`src/rtl/pct_trg_pkg.sv`:
```
// Shared widths and helpers for the tracker/energy trigger coincidence slice.
package pct_trg_pkg;

    localparam int unsigned NTKR_DEF   = 8;
    localparam int unsigned NCAL_DEF   = 2;
    localparam int unsigned TKR_WIN_W  = 4;
    localparam int unsigned TKR_STR_W  = 6;
    localparam int unsigned ENRG_DLY_W = 5;
    localparam int unsigned ENRG_STR_W = 4;
    localparam int unsigned CNT_W      = 16;
    localparam int unsigned SR_DEPTH   = 32;

    typedef logic [CNT_W-1:0] cnt_t;

    function automatic cnt_t sat_inc(input cnt_t v);
        return (v == '1) ? v : cnt_t'(v + 1'b1);
    endfunction

endpackage

```
`src/rtl/trg_edge_window.sv`:
```
// One tracker channel: two-stage input register, rising-edge detect and a
// window counter that keeps the channel armed for a programmable number of cycles.
module trg_edge_window
    import pct_trg_pkg::*;
(
    input  logic                 clk,
    input  logic                 rst,
    input  logic                 raw,
    input  logic                 enable,
    input  logic [TKR_WIN_W-1:0] load_val,
    input  logic                 clear,
    output logic                 rise,
    output logic                 armed
);

    logic                 r1_q, r1_d;
    logic                 r2_q, r2_d;
    logic [TKR_WIN_W-1:0] cnt_q, cnt_d;

    always_comb begin
        r1_d = raw;
        r2_d = r1_q;
        rise = r1_q & ~r2_q;
        // a firing coincidence wins over a same-cycle load
        if (clear) begin
            cnt_d = '0;
        end else if (rise && enable) begin
            cnt_d = load_val;
        end else if (cnt_q != '0) begin
            cnt_d = cnt_q - 1'b1;
        end else begin
            cnt_d = cnt_q;
        end
        armed = (cnt_q != '0);
    end

    always_ff @(posedge clk) begin
        if (rst) begin
            r1_q  <= 1'b0;
            r2_q  <= 1'b0;
            cnt_q <= '0;
        end else begin
            r1_q  <= r1_d;
            r2_q  <= r2_d;
            cnt_q <= cnt_d;
        end
    end

endmodule

```
`src/rtl/trigger_coincidence.sv`:
```
// Tracker-layer coincidence stretched into a window, plus a delayed and
// stretched energy trigger meant to land inside that window.
module trigger_coincidence
    import pct_trg_pkg::*;
#(
    parameter int unsigned NTKR = NTKR_DEF,
    parameter int unsigned NCAL = NCAL_DEF
) (
    input  logic                  Clock,
    input  logic                  Reset,
    input  logic [NTKR-1:0]       TkrTrgIn,
    input  logic [NCAL-1:0]       EnrgTrgIn,
    input  logic [NTKR-1:0]       TkrTrgMsk,
    input  logic [NCAL-1:0]       CalTrgMsk,
    input  logic [TKR_WIN_W-1:0]  TkrWindow,
    input  logic [TKR_STR_W-1:0]  TkrStretch,
    input  logic [ENRG_DLY_W-1:0] EnrgDelay,
    input  logic [ENRG_STR_W-1:0] EnrgStretch,
    output logic                  CosmicCoincidence,
    output logic                  EnrgCoincidence,
    output logic [CNT_W-1:0]      NTkrCoinc,
    output logic [CNT_W-1:0]      NEnrgDrop
);

    logic [NTKR-1:0] tkr_rise;
    logic [NTKR-1:0] tkr_armed;
    logic [NTKR-1:0] tkr_ok;
    logic            tkr_fire;

    logic                  cosmic_q, cosmic_d;
    logic [TKR_STR_W-1:0]  tkr_str_q, tkr_str_d;
    cnt_t                  n_tkr_q, n_tkr_d;

    logic [NCAL-1:0]       e_r1_q, e_r1_d;
    logic [NCAL-1:0]       e_r2_q, e_r2_d;
    logic [SR_DEPTH-1:0]   sr_q, sr_d;
    logic [SR_DEPTH:0]     tap_vec;
    logic                  epls;
    logic                  e_dly;

    logic                  enrg_q, enrg_d;
    logic [ENRG_STR_W-1:0] enrg_str_q, enrg_str_d;
    cnt_t                  n_drop_q, n_drop_d;

    for (genvar i = 0; i < NTKR; i++) begin : g_tkr
        trg_edge_window u_win (
            .clk      (Clock),
            .rst      (Reset),
            .raw      (TkrTrgIn[i]),
            .enable   (TkrTrgMsk[i] & ~cosmic_q),
            .load_val (TkrWindow),
            .clear    (tkr_fire),
            .rise     (tkr_rise[i]),
            .armed    (tkr_armed[i])
        );
    end

    always_comb begin
        tkr_ok   = ~TkrTrgMsk | tkr_armed | tkr_rise;
        tkr_fire = (TkrTrgMsk != '0) && !cosmic_q && (&tkr_ok);

        cosmic_d  = cosmic_q;
        tkr_str_d = tkr_str_q;
        n_tkr_d   = n_tkr_q;
        if (tkr_fire) begin
            cosmic_d  = 1'b1;
            tkr_str_d = TkrStretch;
            n_tkr_d   = sat_inc(n_tkr_q);
        end else if (cosmic_q) begin
            if (tkr_str_q == '0) begin
                cosmic_d = 1'b0;
            end else begin
                tkr_str_d = tkr_str_q - 1'b1;
            end
        end
    end

    always_comb begin
        e_r1_d = EnrgTrgIn;
        e_r2_d = e_r1_q;
        epls   = |(e_r1_q & ~e_r2_q & CalTrgMsk);
        sr_d   = {sr_q[SR_DEPTH-2:0], epls};
        // tap 0 is the undelayed pulse, tap n is the pulse n cycles later
        tap_vec = {sr_q, epls};
        e_dly   = tap_vec[{1'b0, EnrgDelay}];

        enrg_d     = enrg_q;
        enrg_str_d = enrg_str_q;
        n_drop_d   = n_drop_q;
        if (enrg_q) begin
            if (e_dly) begin
                n_drop_d = sat_inc(n_drop_q);
            end
            if (enrg_str_q == '0) begin
                enrg_d = 1'b0;
            end else begin
                enrg_str_d = enrg_str_q - 1'b1;
            end
        end else if (e_dly) begin
            enrg_d     = 1'b1;
            enrg_str_d = EnrgStretch;
        end
    end

    always_ff @(posedge Clock) begin
        if (Reset) begin
            cosmic_q   <= 1'b0;
            tkr_str_q  <= '0;
            n_tkr_q    <= '0;
            e_r1_q     <= '0;
            e_r2_q     <= '0;
            sr_q       <= '0;
            enrg_q     <= 1'b0;
            enrg_str_q <= '0;
            n_drop_q   <= '0;
        end else begin
            cosmic_q   <= cosmic_d;
            tkr_str_q  <= tkr_str_d;
            n_tkr_q    <= n_tkr_d;
            e_r1_q     <= e_r1_d;
            e_r2_q     <= e_r2_d;
            sr_q       <= sr_d;
            enrg_q     <= enrg_d;
            enrg_str_q <= enrg_str_d;
            n_drop_q   <= n_drop_d;
        end
    end

    assign CosmicCoincidence = cosmic_q;
    assign EnrgCoincidence   = enrg_q;
    assign NTkrCoinc         = n_tkr_q;
    assign NEnrgDrop         = n_drop_q;

endmodule

```
`config.mk`:
```
export PLATFORM = asap7
export DESIGN_NAME = trigger_coincidence
export DESIGN_NICKNAME = d
export VERILOG_FILES = /design/src/rtl/pct_trg_pkg.sv /design/src/rtl/trg_edge_window.sv /design/src/rtl/trigger_coincidence.sv
export SDC_FILE = /design/constraint.sdc
export NUM_CORES = 1
export LEC_CHECK = 0
export ABC_AREA = 1
export BUFFER_PORTS_ARGS = -buffer_cell BUFx2_ASAP7_75t_R
export CORE_AREA = 3 3 15.6 15.8
export CORNER = BC
export CTS_CLUSTER_SIZE = 30
export DETAILED_ROUTE_END_ITERATION = 12
export DIE_AREA = 0 0 18.6 18.8
export PLACE_DENSITY_LB_ADDON = 0.08
export SETUP_SLACK_MARGIN = 2.0
export SLEW_MARGIN = 15
export SYNTH_ARGS = -nofsm -noshare
export SYNTH_HDL_FRONTEND = slang
export SYNTH_SLANG_ARGS = --single-unit
```
`constraint.sdc`:
```
# times in ps, capacitances in fF
create_clock -name Clock -period 494 [get_ports Clock]
set_clock_uncertainty 20 [all_clocks]
set_input_delay 123.5 -clock Clock [delete_from_list [all_inputs] [get_ports Clock]]
set_output_delay 123.5 -clock Clock [all_outputs]
set_load 3 [all_outputs]
```
`asap7_excerpts/config.mk`:
```
# Some lines of asap7/config.mk
# The design's config.mk overrides what is set with ?=.
export DONT_USE_CELLS          = *x1p*_ASAP7* *xp*_ASAP7*
export DONT_USE_CELLS          += SDF* ICG*
export PLACE_DENSITY ?= 0.60
export MIN_ROUTING_LAYER       ?= M2
export MIN_CLK_ROUTING_LAYER   ?= M4
export MAX_ROUTING_LAYER       ?= M7
```
`asap7_excerpts/tech.lef`:
```
# Some lines of asap7/lef/asap7_tech_1x_201209.lef
LAYER M2
  TYPE ROUTING ;
  DIRECTION HORIZONTAL ;
  WIDTH 0.018 ;
  PITCH 0.045 0.036 ;
END M2
LAYER M3
  TYPE ROUTING ;
  DIRECTION VERTICAL ;
  PITCH 0.036 ;
  WIDTH 0.018 ;
END M3
LAYER M4
  TYPE ROUTING ;
  DIRECTION HORIZONTAL ;
  PITCH 0.048 ;
  WIDTH 0.024 ;
END M4
LAYER M5
  TYPE ROUTING ;
  DIRECTION VERTICAL ;
  PITCH 0.048 ;
  WIDTH 0.024 ;
END M5
LAYER M6
  TYPE ROUTING ;
  DIRECTION HORIZONTAL ;
  PITCH 0.064 ;
  WIDTH 0.032 ;
END M6
LAYER M7
  TYPE ROUTING ;
  DIRECTION VERTICAL ;
  PITCH 0.064 ;
  WIDTH 0.032 ;
  TYPE ROUTING ;
  DIRECTION VERTICAL ;
END M7
# Some lines of asap7/lef/asap7sc7p5t_28_R_1x_220121a.lef
SITE asap7sc7p5t
  CLASS CORE ;
  SIZE 0.054 BY 0.270 ;
END asap7sc7p5t
```
`asap7_excerpts/setRC.tcl`:
```
# Some lines of asap7/setRC.tcl
# kohm/um and fF/um, for estimates until the routed wires are extracted.
set_layer_rc -layer M2 -resistance 4.62311E-02 -capacitance 1.84542E-01
set_layer_rc -layer M3 -resistance 3.63251E-02 -capacitance 1.53955E-01
set_layer_rc -layer M4 -resistance 2.03083E-02 -capacitance 1.89434E-01
set_layer_rc -layer M5 -resistance 1.93005E-02 -capacitance 1.71593E-01
set_layer_rc -layer M6 -resistance 1.18619E-02 -capacitance 1.76146E-01
set_layer_rc -layer M7 -resistance 1.25311E-02 -capacitance 1.47030E-01
set_wire_rc -signal -resistance 3.23151E-02 -capacitance 1.73323E-01
set_wire_rc -clock -resistance 5.13971E-02 -capacitance 1.44549E-01
```
`asap7_excerpts/cells.lib`:
```
/* An excerpt, not the whole library; the values are those that the flow read. It holds, for a
   selection of cell families, the type with the most instances after synthesis of run 1. It also
   covers part of the worst setup path after synthesis of run 1. Delay tables are given for some
   arcs of that path. The other tables are samples, cut to their first index points. Units and
   nominal conditions, the same in each file, are given once. Other cells, attributes and tables are
   omitted. */
/* asap7/lib/NLDM/asap7sc7p5t_AO_RVT_FF_nldm_211120.lib.gz */
library (asap7sc7p5t_AO_RVT_FF_nldm_211120) {
  delay_model : table_lookup;
  capacitive_load_unit (1,ff);
  leakage_power_unit : "1pW";
  time_unit : "1ps";
  voltage_unit : "1V";
  nom_temperature : 0;
  nom_voltage : 0.77;
  operating_conditions (PVT_0P77V_0C) {
    process : 1;
    temperature : 0;
    voltage : 0.77;
  }
  lu_table_template (delay_template_7x7_x1) {
    variable_1 : input_net_transition;
    variable_2 : total_output_net_capacitance;
  }
  cell (AOI21x1_ASAP7_75t_R) {
    area : 0.11664;
    leakage_power () {
      value : 80.7926;
    }
    pin (Y) {
      direction : output;
      function : "(!A1 * !B) + (!A2 * !B)";
      timing () {
        related_pin : "A2";
        timing_sense : negative_unate;
        timing_type : combinational;
        cell_rise (delay_template_7x7_x1) {
          index_1 ("5, 10, 20, 40, 80, 160, 320");
          index_2 ("0.36, 0.72, 1.44, 2.88, 5.76, 11.52, 23.04");
          values ( \
            "6.61904, 7.57595, 9.43794, 13.1391, 20.4504, 35.0378, 64.2007", \
            "7.76555, 8.77546, 10.6628, 14.3608, 21.6687, 36.3202, 65.4578", \
            "9.39493, 10.5845, 12.7651, 16.7629, 24.143, 38.7732, 67.8957", \
            "11.7534, 13.1869, 15.8286, 20.4805, 28.7235, 43.594, 72.5818", \
            "15.2158, 17.0023, 20.3459, 26.1667, 36.0269, 52.7429, 82.5106", \
            "20.6427, 22.9044, 27.1395, 34.3163, 46.5634, 66.3428, 100.886", \
            "29.273, 32.1719, 37.6842, 47.0505, 62.379, 87.3435, 128.041" \
          );
        }
      }
    }
    pin (A1) {
      direction : input;
      capacitance : 1.23979;
      rise_capacitance : 1.22328;
      fall_capacitance : 1.23979;
    }
    pin (A2) {
      direction : input;
      capacitance : 1.08977;
      rise_capacitance : 1.08884;
      fall_capacitance : 1.08977;
    }
    pin (B) {
      direction : input;
      capacitance : 1.24162;
      rise_capacitance : 1.24162;
      fall_capacitance : 1.23913;
    }
  }
}
/* asap7/lib/NLDM/asap7sc7p5t_INVBUF_RVT_FF_nldm_220122.lib.gz */
library (asap7sc7p5t_INVBUF_RVT_FF_nldm_211120) {
  lu_table_template (delay_template_7x7_x1) {
    variable_1 : input_net_transition;
    variable_2 : total_output_net_capacitance;
  }
  cell (INVx1_ASAP7_75t_R) {
    area : 0.04374;
    leakage_power () {
      value : 32.6162;
    }
    pin (Y) {
      direction : output;
      function : "!A";
    }
    pin (A) {
      direction : input;
      capacitance : 0.683716;
      rise_capacitance : 0.683678;
      fall_capacitance : 0.683716;
    }
  }
  cell (INVx2_ASAP7_75t_R) {
    area : 0.05832;
    pin (Y) {
      direction : output;
      function : "!A";
      timing () {
        related_pin : "A";
        timing_sense : negative_unate;
        timing_type : combinational;
        cell_fall (delay_template_7x7_x1) {
          index_1 ("5, 10, 20, 40, 80, 160, 320");
          index_2 ("1.44, 2.88, 5.76, 11.52, 23.04, 46.08, 92.16");
          values ( \
            "4.47426, 6.20442, 9.5891, 16.3103, 29.6125, 56.3383, 109.688", \
            "5.5889, 7.70026, 11.1566, 17.8942, 31.1912, 57.9566, 111.218", \
            "7.02784, 9.84565, 14.151, 21.0103, 34.3626, 60.9401, 114.352", \
            "8.81972, 12.6278, 18.3764, 26.9845, 40.8532, 67.3162, 120.692", \
            "10.8972, 15.9492, 23.5895, 35.3561, 52.8341, 80.2448, 133.61", \
            "13.0908, 19.7824, 30.0078, 45.5245, 69.041, 104.484, 160.105", \
            "14.6247, 23.7224, 37.5652, 58.4144, 90.0868, 136.842, 207.862" \
          );
        }
      }
    }
    pin (A) {
      direction : input;
      capacitance : 1.32045;
      rise_capacitance : 1.31949;
      fall_capacitance : 1.32045;
    }
  }
}
/* asap7/lib/NLDM/asap7sc7p5t_SIMPLE_RVT_FF_nldm_211120.lib.gz */
library (asap7sc7p5t_SIMPLE_RVT_FF_nldm_250407) {
  power_lut_template (power_template_7x7) {
    variable_1 : input_transition_time;
    variable_2 : total_output_net_capacitance;
  }
  cell (NAND2x1_ASAP7_75t_R) {
    area : 0.08748;
    cell_leakage_power : 73.0228;
    leakage_power () {
      value : 73.0228;
    }
    pin (Y) {
      direction : output;
      function : "(!A) + (!B)";
    }
    pin (A) {
      direction : input;
      capacitance : 1.07898;
      rise_capacitance : 1.07898;
      fall_capacitance : 1.04531;
    }
    pin (B) {
      direction : input;
      capacitance : 1.08055;
      rise_capacitance : 1.07894;
      fall_capacitance : 1.08055;
    }
  }
  cell (NOR2x1_ASAP7_75t_R) {
    area : 0.08748;
    cell_leakage_power : 45.8729;
    leakage_power () {
      value : 45.8729;
    }
    pin (Y) {
      direction : output;
      function : "(!A * !B)";
      internal_power () {
        related_pin : "B";
        rise_power (power_template_7x7) {
          index_1 ("5, 10, 20");
          index_2 ("0.72, 1.44");
          values ( \
            "0.582777, 0.596245", \
            "0.567803, 0.578972", \
            "0.565157, 0.570824" \
          );
        }
      }
    }
    pin (A) {
      direction : input;
      capacitance : 1.08944;
      rise_capacitance : 1.05275;
      fall_capacitance : 1.08944;
    }
    pin (B) {
      direction : input;
      capacitance : 1.10419;
      rise_capacitance : 1.10419;
      fall_capacitance : 1.10223;
    }
  }
}
/* asap7/lib/NLDM/asap7sc7p5t_SEQ_RVT_FF_nldm_220123.lib */
library (asap7sc7p5t_SEQ_RVT_FF_nldm_220123) {
  power_lut_template (passive_power_template_7x1) {
    variable_1 : input_transition_time;
  }
  cell (DFFHQNx1_ASAP7_75t_R) {
    area : 0.2916;
    leakage_power () {
      value : 150.698;
    }
    pin (QN) {
      direction : output;
      function : "IQN";
    }
    pin (CLK) {
      direction : input;
      capacitance : 0.52201;
      rise_capacitance : 0.517449;
      fall_capacitance : 0.52201;
      internal_power () {
        when : "(!D * !QN)";
        fall_power (passive_power_template_7x1) {
          index_1 ("5, 10, 20");
          values ( \
            "0.729938, 0.724046, 0.718802" \
          );
        }
      }
    }
    pin (D) {
      direction : input;
      capacitance : 0.62135;
      rise_capacitance : 0.62135;
      fall_capacitance : 0.619256;
    }
    ff (IQN,IQNN) {
      clocked_on : "CLK";
      next_state : "!D";
    }
  }
}
```
Yosys cells after proc, flatten, opt, wreduce, memory -nomap -nowiden
Index checks and enable logic that the tools add are counted.

Output and inout bits: 34. Bits of input ports: 41. Register bits after elaboration: 127.

Eq/ne operators: 4. Magnitude comparators: 1. Bitwise logic cells: 33. Reduce and logical (&&, ||, !) cells: 39. Multiplexer cells: 30. Add/subtract/negate cells: 12.

Operators by type and width (count): $mux W4 (19); $sub A4 B1 Y4 const B (9); $add A16 B1 Y16 const B (2); $eq A16 B16 Y1 const B (2); $reduce_bool A4 Y1 (8); $reduce_bool A2 Y1 (10); $mux W6 (3); $and A1 B1 Y1 (16); $or A8 B8 Y8 (2); $not A1 Y1 (11); $logic_and A1 B1 Y1 (10); $not A8 Y8 (1); $reduce_and A8 Y1 (1); $reduce_bool A8 Y1 (1); $lt A5 B7 Y1 const B (1); $mux W1 (7); $logic_not A6 Y1 (1); $reduce_and A2 Y1 (3); $sub A6 B1 Y6 const B (1); $bmux W1 S5 (1); $and A2 B2 Y2 (2); $logic_not A4 Y1 (1); $reduce_or A2 Y1 (2); $reduce_and A3 Y1 (1); 4 further kinds (4).

Depth between registers and ports, before layout
Gate-level depths: netlist of run 1.

Word-level depth: 8. Mapped depth: 13.

Cells and area by module
Synthesis of run 1 repeated with hierarchy kept, for this count alone.

Cells, all modules: 851. Area total of the unflattened synthesis: 107.528 µm².

By module, submodules not included: trigger_coincidence (cells each 515, times used 1, area each 64.021 µm², seq. area each 23.036 µm²); trg_edge_window (cells each 42, times used 8, area each 5.438 µm², seq. area each 1.750 µm²).

Worst setup path after synthesis of run 1
No wires, ideal clock.

Path type: input to register. Start: input EnrgDelay[0]. End: register n_drop_q[11] (netlist: NEnrgDrop[11]). Data required time: 460.1 ps. Slack: 180.2 ps. Stages: 12. Data arrival time: 280.0 ps. Setup time: 13.9 ps. Buffers on the path: 3. Cell sequence: BUFx6f -> BUFx12f -> AO21x1 -> AOI21x1 -> OAI21x1 -> NAND2x1 -> NAND2x1 -> NAND2x2 -> INVx2 -> BUFx4f -> AO21x1 -> AOI21x1.

Word-level cells in the longest chain between the ends: 3.

RTL lines: start: declaration (line trigger_coincidence.sv:17) `input logic [ENRG_DLY_W-1:0] EnrgDelay,`; $bmux W1 S5 (line trigger_coincidence.sv:85) `e_dly = tap_vec[{1'b0, EnrgDelay}];`; $mux W1 (implied by the code) (line trigger_coincidence.sv:85); $reduce_and A3 Y1 (no line); end signal: assignment (line trigger_coincidence.sv:125) `n_drop_q <= n_drop_d;`; end: declaration (line trigger_coincidence.sv:43) `cnt_t n_drop_q, n_drop_d;`.

No other way between the ends. The select of a mux whose other input is x is not followed. A chain may end at the register's enable or synchronous reset.

Worst setup path after layout of run 1
Start: input EnrgDelay[0]. End: register enrg_str_q[2].

Word-level cells in the longest chain between the ends: 4.

RTL lines: $bmux W1 S5 (line trigger_coincidence.sv:85); $mux W1 (implied by the code) (line trigger_coincidence.sv:85); $reduce_bool A2 Y1 (no line); $reduce_and A2 Y1 (no line); end signal: assignment (line trigger_coincidence.sv:124) `enrg_str_q <= enrg_str_d;`; end: declaration (line trigger_coincidence.sv:42) `logic [ENRG_STR_W-1:0] enrg_str_q, enrg_str_d;`.

No other way between the ends. The select of a mux whose other input is x is not followed.

Cells and area after synthesis of run 1, for the excerpt's cell types
Cells by type: DFFHQNx1 (count 127, area 37.033 µm²); NOR2x1 (count 91, area 7.961 µm²); INVx1 (count 85, area 3.718 µm²); AOI21x1 (count 61, area 7.115 µm²); NAND2x1 (count 57, area 4.986 µm²); INVx2 (count 12, area 0.700 µm²); other types (30) (count 328, area 37.544 µm²); all cells (count 761, area 99.057 µm²).

Cell delays on the worst setup path before layout of run 1
No wires, ideal clock.

Path type: input to register. Arrival at the input port: 123.5 ps.

Arc by arc: BUFx6f (pins A to Y, edge in and out fall to fall, slew at the input 0.0 ps, output load 9.98 fF, arc delay 13.6 ps, output arrival 137.1 ps); BUFx12f (pins A to Y, edge in and out fall to fall, slew at the input 11.8 ps, output load 10.50 fF, arc delay 15.9 ps, output arrival 152.9 ps); AO21x1 (pins A2 to Y, edge in and out fall to fall, slew at the input 8.9 ps, output load 1.24 fF, arc delay 16.2 ps, output arrival 169.1 ps); AOI21x1 (pins B to Y, edge in and out fall to rise, slew at the input 9.7 ps, output load 1.08 fF, arc delay 9.9 ps, output arrival 179.0 ps); OAI21x1 (pins A2 to Y, edge in and out rise to fall, slew at the input 15.1 ps, output load 1.05 fF, arc delay 8.5 ps, output arrival 187.5 ps); NAND2x1 (pins A to Y, edge in and out fall to rise, slew at the input 12.7 ps, output load 1.08 fF, arc delay 11.2 ps, output arrival 198.7 ps); NAND2x1 (pins A to Y, edge in and out rise to fall, slew at the input 12.9 ps, output load 2.04 fF, arc delay 9.9 ps, output arrival 208.6 ps); NAND2x2 (pins A to Y, edge in and out fall to rise, slew at the input 13.4 ps, output load 2.40 fF, arc delay 11.8 ps, output arrival 220.4 ps); INVx2 (pins A to Y, edge in and out rise to fall, slew at the input 13.7 ps, output load 4.80 fF, arc delay 11.0 ps, output arrival 231.4 ps); BUFx4f (pins A to Y, edge in and out fall to fall, slew at the input 14.5 ps, output load 10.89 fF, arc delay 21.4 ps, output arrival 252.8 ps); AO21x1 (pins A1 to Y, edge in and out fall to fall, slew at the input 16.9 ps, output load 1.09 fF, arc delay 18.9 ps, output arrival 271.6 ps); AOI21x1 (pins A2 to Y, edge in and out fall to rise, slew at the input 9.3 ps, output load 0.62 fF, arc delay 8.3 ps, output arrival 280.0 ps).

Data arrival time: 280.0 ps. Data required time: 460.1 ps. Slack: 180.2 ps.

==> results.py, run 1 <==
metrics = {
    "status": {
        "status": "complete, no violations",
    },
    "clocking": {
        "cts_resized": 0,
        "cts-root-buf": "BUFx4",
        "clk_pin_slew_ps": 11,
        "tritoncts": "done",
        "clock_latency_ps": 62,
        "cts-buffers-inserted": 17,
        "htree_levels": 4,
        "hold_buffers": 0,
        "cts_setup_buffers": 0,
        "cts_sinks": 127,
        "clockBufferDepth": 2,
    },
    "floorplan": {
        "coreArea_um2": 155.6,
        "die_width_um": 18.60,
        "io_pins": 75,
        "fp.dieH_um": 18.80,
        "start_util": 0.6366,
        "rows": 46,
        "die_area_um2": 349.7,
    },
    "sta": {
        "holdWs_ps": 15.34,
        "setup_violations": 0,
        "fin_crit_sh": 0.6932,
        "worst_pin_slew_ps": 143.7,
        "hold_violations": 0,
        "relSlewSlack": 0.5508,
        "finalCriticalPeriod_ps": 342.5,
        "slew_viol_final": 0,
        "fmax_mhz": 2920,
        "setup_tns_ps": 0,
        "rsz0062_at_grt": "no",
    },
    "yosys": {
        "synth-seq-area-share": 0.3739,
        "synth_top_area_share": 0.3739,
        "synthCells": 761,
        "synth_fp_nets": 802,
        "ys_top_cells_by_area": "DFFHQNx1 37%, NOR2x1 8.0%, AOI21x1 7.2%, NAND2x1 5.0%, XOR2x2 5.0%",
        "synth_ff_type": "DFFHQNx1",
        "syn_area_per_cell_um2": 0.1302,
        "yosys_register_bits": 127,
        "synth_top_area_cell": "DFFHQNx1",
        "netlist-cell-type-count": 36,
        "yosysWarnings": 1,
        "ys_async_sr_fraction": 0,
        "mappedNetlistArea_um2": 99.06,
    },
    "finish": {
        "final_util": 0.7097,
        "area_growth_pct": 11.48,
        "fin_nets": 869,
        "multi_input_area_um2": 54.22,
        "seqCellArea_um2": 37.03,
        "stdcell_count": 933,
        "layout-drive-gt1-share": 0.3008,
        "diodes": 0,
        "nFillCells": 813,
    },
    "global_routing": {
        "use_m2": 0.1176,
        "grt_max_degree": 41,
        "grt-ovfl-total": 0,
        "grt-busiest-layer": "M3",
        "gr-usage-m3": 0.1190,
        "grt_pass1_wl_um": 2780,
        "grt_pass1_vias": 6008,
        "grtUsagem4": 0.03503,
        "grt_util_all_layers": 0.06113,
    },
    "critical_path": {
        "required_ps": 521,
        "reg2reg_slack_ps": 205,
        "criticalPathCategory": "in -> reg",
        "r2r-start": "NTkrCoinc[1]$_SDFFE_PP0P_",
        "crit_path_start_kind": "input port",
        "r2r_end": "NTkrCoinc[0]$_SDFFE_PP0P_",
        "r2r_cells": 6,
        "arrival_ps": 370,
        "crit_fanout": 32,
        "endpoint_kind": "flip-flop",
    },
    "routing": {
        "drt_first_iter_violations": 90,
        "drtAntennaViolNets": 0,
        "detail_route.wl_per_cell_um": 1.841,
        "remaining_drc_errors": 0,
        "vias": 6201,
        "routed_wl_um": 1718,
        "vias_per_cell": 6.646,
        "drt_pass1_iterations": 4,
    },
    "min_path": {
        "min_to": "sr_q[1]$_SDFF_PP0_",
        "min_path_cells": 1,
        "hold_path_class": "reg -> reg",
        "worstHoldStart": "sr_q[0]$_SDFF_PP0_",
    },
    "place": {
        "dp.cells": 901,
        "portBuffers": 74,
        "dp_hpwl_um": 1300,
        "gp_congestion": 0.5306,
    },
    "pwr": {
        "irDropWorstVdd_mv": 4.343,
        "swShare": 0.3190,
        "pwr-share-clk": 0.303,
        "power_density_nw_per_um2": 14080,
        "p_sw_mw": 0.4961,
        "power.leakage_nw": 68.71,
        "comb_power_share": 0.358,
        "seq_power_share": 0.338,
        "internal_power_mw": 1.059,
        "power.total_mw": 1.555,
    },
    "flow_run": {
        "max_cap_violations": 0,
    },
}
cell type report:
type / count / share of cell area
Clock buffer: 24 / 0.04621
Clock inverter: 8 / 0.006734
Inverter: 99 / 0.04146
Multi-Input combinational cell: 504 / 0.4910
Sequential cell: 127 / 0.3354
Tap cell: 92 / 0.02429
Timing Repair Buffer: 79 / 0.05492
per-stage QoR:
stage | area, µm² | setup WS [ps]
2_1_floorplan | 99.06 | 180.2
3_3_place_gp | 104.2 | 94.69
3_5_place_dp | 104.6 | 89.08
4_1_cts | 110.4 | 151.0
5_1_grt | 110.4 | 143.4
6_report | 110.4 | 151.5
cells by family (layout without fill, tap and decap cells):
logic type / count (synthesis) / in the layout / synth area share
compound gates: 175 / 175 / 0.1943
xor+xnor: 39 / 39 / 0.06314
buf+inv: 130 / 210 / 0.07875
flops: 127 / 127 / 0.3739
simple gates: 290 / 290 / 0.2900
worst max path at each step:
stage                       from                          to  slack (ps)  cells past startpoint
floorplan           EnrgDelay[0]  NEnrgDrop[11]$_SDFFE_PP0P_         180                     12
global placement    EnrgDelay[0]  enrg_str_q[1]$_SDFFE_PP0P_          95                     13
detailed placement  EnrgDelay[0]  enrg_str_q[2]$_SDFFE_PP0P_          89                     13
CTS                 EnrgDelay[0]  enrg_str_q[2]$_SDFFE_PP0P_         151                     13
global route        EnrgDelay[0]  enrg_str_q[2]$_SDFFE_PP0P_         143                     13
finish              EnrgDelay[0]  enrg_str_q[2]$_SDFFE_PP0P_         152                     13
critical path, stage by stage:
cell	delay, ps
BUFx2	32
BUFx3	33
OR2x2	19
NAND2x1	7
NAND2x1	11
AOI21x1	9
AOI21x1	11
NAND2x1	11
NAND2x2	11
INVx2	44
NAND2x1	31
AOI21x1	12
NOR2x1	9
synthesized netlist by cell type (3+ instances only):
| library cell | count |
|---|---|
| INVx2 | 12 |
| AND2x2 | 54 |
| OAI21x1 | 42 |
| BUFx3 | 4 |
| AO21x1 | 50 |
| XNOR2x2 | 8 |
| BUFx4f | 3 |
| OA21x2 | 6 |
| XOR2x2 | 31 |
| OR2x2 | 5 |
| NOR2x1 | 91 |
| AND3x1 | 38 |
| AND4x1 | 3 |
| NAND3x1 | 19 |
| BUFx6f | 8 |
| OR4x1 | 5 |
| INVx1 | 85 |
| AOI211x1 | 5 |
| NOR2x2 | 4 |
| OA211x2 | 8 |
| BUFx2 | 15 |
| AOI21x1 | 61 |
| DFFHQNx1 | 127 |
| NAND2x1 | 57 |
| AND3x4 | 7 |
cell usage in the layout (no fill, tap or decap), types with 4 or more instances in the layout:
master      n
AO21x1     50
AOI211x1    5
NOR2x2      4
NOR2x1     91
AND3x4      7
AOI21x1    61
XOR2x2     31
DFFHQNx1  127
INVx3       4
BUFx2      75
XNOR2x2     8
INVx1      85
AND3x1     38
INVx5       4
OR4x1       5
OAI21x1    42
OA211x2     8
NAND3x1    19
BUFx10     18
AND2x2     54
INVx2      12
OA21x2      6
NAND2x1    57
OR2x2       5
flip-flops by register name, summed over array words and instances (netlist names):
signal,flops
g_tkr.u_win.cnt_q,32
g_tkr.u_win.r2_q,8
CosmicCoincidence,1
e_r1_q,2
sr_q,31
NTkrCoinc,16
g_tkr.u_win.r1_q,8
NEnrgDrop,16
tkr_str_q,6
e_r2_q,2
EnrgCoincidence,1
enrg_str_q,4
metal layers:
layer / wire length, µm / vias up
M7: 0 / -
M5: 98 / 0
M3: 816 / 245
M4: 175 / 71
M1: - / 2575
M2: 627 / 3310
M6: 0 / 0
power by group through the flow:
| stage | registers [mW] | logic (mW) | clock network [mW] |
|---|---|---|---|
| floorplan | 0.529 | 0.529 | 0 |
| global placement | 0.537 | 0.541 | 0 |
| detailed placement | 0.538 | 0.554 | 0 |
| CTS | 0.527 | 0.557 | 0.476 |
| global route | 0.530 | 0.581 | 0.491 |
| finish | 0.526 | 0.557 | 0.472 |
(Power assumes the default switching activity.)
==> run 2, diff against run 1 <==
--- a/config.mk
+++ b/config.mk
@@ -7,11 +7,11 @@
 export LEC_CHECK = 0
 export ABC_AREA = 1
 export BUFFER_PORTS_ARGS = -buffer_cell BUFx2_ASAP7_75t_R
-export CORE_AREA = 3 3 15.6 15.8
+export CORE_AREA = 3 3 16 16.2
 export CORNER = BC
 export CTS_CLUSTER_SIZE = 30
 export DETAILED_ROUTE_END_ITERATION = 12
-export DIE_AREA = 0 0 18.6 18.8
+export DIE_AREA = 0 0 19 19.2
 export PLACE_DENSITY_LB_ADDON = 0.08
 export SETUP_SLACK_MARGIN = 2.0
 export SLEW_MARGIN = 15
==> constraint.sdc (replaced) <==
# times in ps, capacitances in fF
create_clock -name Clock -period 335 [get_ports Clock]
set_clock_uncertainty 20 [all_clocks]
set_input_delay 83.75 -clock Clock [delete_from_list [all_inputs] [get_ports Clock]]
set_output_delay 83.75 -clock Clock [all_outputs]
set_load 3 [all_outputs]
==> results.py, run 2 (same netlist as run 1, synthesis figures left out) <==
metrics = {
    "status": {
        "status": "complete, no violations",
    },
    "finish": {
        "layout-drive-gt1-share": 0.3058,
        "top_register": "g_tkr.u_win.cnt_q",
        "final_common_cell": "DFFHQNx1",
        "seqCellArea_um2": 37.03,
        "diodes": 0,
        "area_growth_pct": 13.50,
        "reg_top3": "g_tkr.u_win.cnt_q (32), sr_q (31)",
        "mostFrequentLayoutCells": "127 x DFFHQNx1, 91 x NOR2x1, 85 x INVx1, 74 x BUFx2, 61 x AOI21x1",
        "fin_nets": 875,
        "largest_reg_flops": 32,
        "multi_input_area_um2": 54.22,
        "final_util": 0.6694,
        "nFillCells": 897,
    },
    "clocking": {
        "htree_levels": 4,
        "cts_resized": 0,
        "tritoncts": "done",
        "clk_pin_slew_ps": 12,
        "cts-buffers-inserted": 17,
        "clockBufferDepth": 2,
        "cts-root-buf": "BUFx4",
        "cts_setup_buffers": 0,
        "cts_sinks": 127,
        "clock_latency_ps": 62,
        "hold_buffers": 0,
    },
    "min_path": {
        "hold_path_class": "in -> reg",
        "min_path_cells": 2,
        "min_to": "e_r1_q[1]$_SDFF_PP0_",
        "worstHoldStart": "EnrgTrgIn[1]",
    },
    "pwr": {
        "irDropWorstVdd_mv": 6.765,
        "power.leakage_nw": 70.66,
        "power_density_nw_per_um2": 21730,
    },
    "routing": {
        "drt_pass1_iterations": 4,
        "remaining_drc_errors": 0,
        "drtAntennaViolNets": 0,
        "drt_first_iter_violations": 107,
        "routed_wl_um": 1731,
        "detail_route.wl_per_cell_um": 1.836,
        "vias_per_cell": 6.564,
        "vias": 6190,
    },
    "critical_path": {
        "r2r_cells": 10,
        "cp_num_buf_inv": 2,
        "crit_path_start_kind": "flip-flop",
        "criticalPathCategory": "reg -> out",
        "required_ps": 231,
        "crit_fanout": 7,
        "crit_slowest_cell": "DFFHQNx1",
        "reg2reg_slack_ps": 72,
        "crit_path_cell_trace": "INVx1 > BUFx2",
        "r2r_end": "tkr_str_q[1]$_SDFFE_PP0P_",
        "path_delay_family": "buffers and inverters",
        "endpoint_kind": "primary output",
        "r2r-start": "g_tkr[2].u_win.cnt_q[0]$_SDFFE_PP0P_",
        "arrival_ps": 172,
        "slowest_delay_ps": 53,
    },
    "sta": {
        "worst_pin_slew_ps": 149.8,
        "setup_tns_ps": 0,
        "setup_violations": 0,
        "slew_viol_final": 0,
        "relSlewSlack": 0.5318,
        "hold_violations": 0,
        "rsz0062_at_grt": "no",
        "fin_crit_sh": 0.8226,
        "fmax_mhz": 3629,
        "finalCriticalPeriod_ps": 275.6,
    },
    "place": {
        "portBuffers": 74,
        "gp_congestion": 0.5644,
        "dp_hpwl_um": 1312,
    },
    "floorplan": {
        "start_util": 0.5898,
        "die_area_um2": 364.8,
        "coreArea_um2": 168.0,
        "die_width_um": 19,
        "fp.dieH_um": 19.20,
        "io_pins": 75,
        "rows": 48,
    },
    "global_routing": {
        "grt-ovfl-total": 0,
        "grt_max_degree": 57,
        "grt_pass1_wl_um": 2826,
        "grt_pass1_vias": 6092,
        "grt_util_all_layers": 0.05855,
    },
    "flow_run": {
        "max_cap_violations": 0,
    },
}
-- run 2: layer usage --
metal	vias up	GRT usage	routed length (µm)
M1	2586	-	-
M2	3294	0.1151	649
M3	230	0.1164	830
M4	72	0.02721	145
M5	6	0.02761	103
M6	2	0	0
M7	-	0	1
-- run 2: per-stage QoR --
step	hold WS (ps)	power, mW	setup slack (ps)	instance area [µm²]	cells
detailed placement	16.60	1.611	22.78	105.2	911
finish	13.18	2.443	59.43	112.4	943
global route	9.262	2.510	49.81	112.4	943
floorplan	15.21	1.561	60.91	99.06	761
global placement	16.28	1.597	25.28	105.2	911
CTS	10.94	2.452	56.29	112.4	943
-- run 2: layout make-up --
cell class	instances	share of cell area
clock inverter	4	0.003502
clock buffer	28	0.06056
timing repair buffer	85	0.05862
multi-input combinational	504	0.4823
inverter	99	0.04072
tap	96	0.02490
sequential	127	0.3294
-- run 2: power breakdown --
group	switching [mW]	internal, mW
registers	0.0690	0.706
logic	0.407	0.414
clock network	0.258	0.589
total	0.734	1.71
-- run 2: worst max-delay path by stage --
stage,cells past startpoint,slack (ps),end,startpoint
detailed placement,12,23,NEnrgDrop[11]$_SDFFE_PP0P_,EnrgDelay[0]
finish,2,59,EnrgCoincidence,EnrgCoincidence$_SDFF_PP0_
global placement,13,25,NEnrgDrop[9]$_SDFFE_PP0P_,EnrgDelay[0]
global route,2,50,EnrgCoincidence,EnrgCoincidence$_SDFF_PP0_
CTS,2,56,EnrgCoincidence,EnrgCoincidence$_SDFF_PP0_
floorplan,12,61,NEnrgDrop[11]$_SDFFE_PP0P_,EnrgDelay[0]
==> run 3, diff against run 2 <==
--- a/config.mk
+++ b/config.mk
@@ -5,13 +5,13 @@
 export SDC_FILE = /design/constraint.sdc
 export NUM_CORES = 1
 export LEC_CHECK = 0
-export ABC_AREA = 1
+export ABC_AREA = 0
 export BUFFER_PORTS_ARGS = -buffer_cell BUFx2_ASAP7_75t_R
-export CORE_AREA = 3 3 16 16.2
+export CORE_AREA = 3 3 16.1 16.3
 export CORNER = BC
 export CTS_CLUSTER_SIZE = 30
 export DETAILED_ROUTE_END_ITERATION = 12
-export DIE_AREA = 0 0 19 19.2
+export DIE_AREA = 0 0 19.1 19.3
 export PLACE_DENSITY_LB_ADDON = 0.08
 export SETUP_SLACK_MARGIN = 2.0
 export SLEW_MARGIN = 15
==> constraint.sdc (replaced) <==
# times in ps, capacitances in fF
create_clock -name Clock -period 240 [get_ports Clock]
set_clock_uncertainty 20 [all_clocks]
set_input_delay 60 -clock Clock [delete_from_list [all_inputs] [get_ports Clock]]
set_output_delay 60 -clock Clock [all_outputs]
set_load 3 [all_outputs]
==> results.py, run 3 <==
metrics = {
    "critical_path": {
        "r2r_end": "NTkrCoinc[4]$_SDFFE_PP0P_",
        "cp_num_buf_inv": 0,
        "crit_fanout": 8,
        "path_delay_family": "simple AND/OR/NAND/NOR gates",
        "r2r-start": "g_tkr[1].u_win.cnt_q[1]$_SDFFE_PP0P_",
        "path_common_cell": "OR5x1",
        "cp-endpoint": "NTkrCoinc[4]$_SDFFE_PP0P_",
        "endpoint_kind": "flip-flop",
        "crit_slowest_cell": "DFFHQNx2",
        "crit_path_cell_trace": "AND4x1 > OA211x2 > OR5x1 > OR3x2 > OR5x1 > NAND2x1 > AND3x2",
        "r2r_cells": 7,
        "crit_path_start": "g_tkr[1].u_win.cnt_q[1]$_SDFFE_PP0P_",
        "arrival_ps": 289,
        "required_ps": 272,
        "slowest_delay_ps": 42,
        "crit_path_start_kind": "flip-flop",
        "crit_cells": 7,
        "criticalPathCategory": "reg -> reg",
        "reg2reg_slack_ps": -17,
    },
    "sta": {
        "fmax_mhz": 3895,
        "finalWorstSetupSlack_ps": -16.75,
        "relSlewSlack": 0.7173,
        "hold_violations": 0,
        "slew_viol_final": 0,
        "rsz0062_at_grt": "yes",
        "worst_pin_slew_ps": 90.45,
        "setup_violations": 41,
        "fin_crit_sh": 1.070,
        "finalCriticalPeriod_ps": 256.8,
    },
    "pwr": {
        "power.leakage_nw": 79.71,
        "power_density_nw_per_um2": 24590,
        "irDropWorstVdd_mv": 6.869,
    },
    "place": {
        "place_area_um2": 102.6,
        "place_ws_ps": -51.77,
        "gp_congestion": 0.5489,
        "dp_hpwl_um": 1415,
        "portBuffers": 74,
    },
    "clocking": {
        "clock_latency_ps": 65,
        "cts-buffers-inserted": 17,
        "htree_levels": 4,
        "cts-root-buf": "BUFx4",
        "tritoncts": "done",
        "clockBufferDepth": 2,
        "clk_pin_slew_ps": 12,
        "cts_sinks": 127,
    },
    "routing": {
        "m3_length_um": 969,
        "vias": 6695,
        "m4WireLength_um": 192,
        "drt_pass1_iterations": 4,
        "drt_first_iter_violations": 151,
        "routed_wl_um": 1942,
        "top_layer_used": "M5",
        "wl_m2_um": 700,
        "vias_per_cell": 6.695,
        "detail_route.wl_per_cell_um": 1.942,
        "remaining_drc_errors": 0,
        "drtAntennaViolNets": 0,
    },
    "finish": {
        "mostFrequentLayoutCells": "126 x DFFHQNx1, 108 x BUFx3, 107 x INVx1, 97 x BUFx2, 54 x OA211x2",
        "largest_reg_flops": 32,
        "diodes": 0,
        "final_common_cell": "DFFHQNx1",
        "nFillCells": 876,
        "design_area_um2": 113.1,
        "top_register": "g_tkr.u_win.cnt_q",
        "area_growth_pct": 27.95,
        "reg_top3": "g_tkr.u_win.cnt_q (32), sr_q (31)",
        "layout-drive-gt1-share": 0.4425,
        "fin_nets": 932,
    },
    "global_routing": {
        "grt-ovfl-total": 0,
        "grt_pass1_vias": 6453,
        "grt_max_degree": 54,
        "grt_pass1_wl_um": 3049,
        "grt_util_all_layers": 0.06346,
    },
    "yosys": {
        "netlist-cell-type-count": 43,
        "syn_area_per_cell_um2": 0.1290,
        "synth-seq-area-share": 0.4191,
        "post-synth-top-count-cell": "DFFHQNx1",
        "mappedNetlistArea_um2": 88.36,
        "ys_async_sr_fraction": 0,
        "yosys_register_bits": 127,
        "synth_ff_type": "DFFHQNx1",
        "ys_top_cells_by_area": "DFFHQNx1 42%, OA211x2 7.1%, INVx1 5.3%, NOR2x1 5.3%, AND2x2 4.7%",
        "synth_top_area_cell": "DFFHQNx1",
        "synthCells": 685,
        "synth_fp_nets": 726,
        "yosys-top-cells-count": "127 x DFFHQNx1, 108 x INVx1, 54 x NOR2x1, 54 x OA211x2, 47 x AND2x2",
        "synth_top_area_share": 0.4191,
        "yosysWarnings": 1,
    },
    "status": {
        "failed_checks": "negative setup slack",
        "status": "finished with violations",
    },
    "floorplan": {
        "start_util": 0.5217,
        "die_area_um2": 368.6,
        "io_pins": 75,
        "rows": 48,
        "die_width_um": 19.10,
        "fp.dieH_um": 19.30,
        "coreArea_um2": 169.4,
    },
    "flow_run": {
        "max_cap_violations": 0,
    },
    "min_path": {
        "hold_path_class": "in -> reg",
    },
}
[run 3: repair_timing]
action | 4_1_cts | 5_1_grt
pin swaps | 10 | 11
setup endpoints to repair | 36 | 57
setup buffers | 10 | 10
hold endpoints to repair | 13 | 3
cloned | 0 | 4
hold buffers | 21 | 3
resized for setup | 12 | 11
[run 3: logic make-up after synthesis]
logic type      synth area share
simple gates              0.2851
compound gates            0.1965
xor+xnor                 0.01287
buf+inv                  0.08630
flops                     0.4191
[run 3: metal layers]
layer  GRT usage  vias to the layer above
M6             0                        0
M4       0.03366                       56
M2        0.1212                     3592
M1             -                     2763
M5       0.02151                        0
M3        0.1318                      284
M7             0                        -
[run 3: final cells by class]
class / instances / area [µm²] / area share
multi-input cells: 420 / 44.06 / 0.3897
flip-flops and latches: 127 / 37.05 / 0.3277
repair buffers: 216 / 18.12 / 0.1603
clock buffers: 22 / 5.147 / 0.04553
inverters: 109 / 4.855 / 0.04295
well taps: 96 / 2.799 / 0.02476
clock inverters: 10 / 1.021 / 0.009028
[run 3: worst min path at each step]
stage	slack [ps]	depth (start not counted)	from	to
finish	2	4	EnrgStretch[3]	enrg_str_q[3]$_SDFFE_PP0P_
global route	0.3	4	EnrgStretch[3]	enrg_str_q[3]$_SDFFE_PP0P_
CTS	0.09	4	TkrStretch[4]	tkr_str_q[4]$_SDFFE_PP0P_
detailed placement	17	1	sr_q[2]$_SDFF_PP0_	sr_q[3]$_SDFF_PP0_
global placement	17	1	e_r1_q[0]$_SDFF_PP0_	e_r2_q[0]$_SDFF_PP0_
floorplan	15	1	sr_q[12]$_SDFF_PP0_	sr_q[13]$_SDFF_PP0_
[run 3: tightest hold or removal path: cells and delay by family]
kind / cells / cell delay, ps
AOI/OAI and AO/OA: 1 / 7
buffers and inverters: 2 / 16
and+or+nand+nor: 1 / 14
[run 3: report_power, final]
| group | switching (mW) | internal [mW] |
|---|---|---|
| logic | 0.353 | 0.449 |
| registers | 0.0404 | 0.905 |
| clock network | 0.385 | 0.647 |
[run 3: through the flow]
stage | hold WS (ps) | util | power [mW] | TNS (ps) | std cells
after floorplan | 15.49 | - | 1.576 | -620.1 | 685
after CTS | 0.08931 | 0.6580 | 2.757 | -289.5 | 984
after global routing | 0.3413 | 0.6675 | 2.846 | -660.6 | 1000
final | 2.447 | 0.6675 | 2.780 | -378.9 | 1000
after global placement | 16.54 | 0.6059 | 1.705 | -2154 | 921
after detailed placement | 16.88 | 0.6059 | 1.716 | -2236 | 921
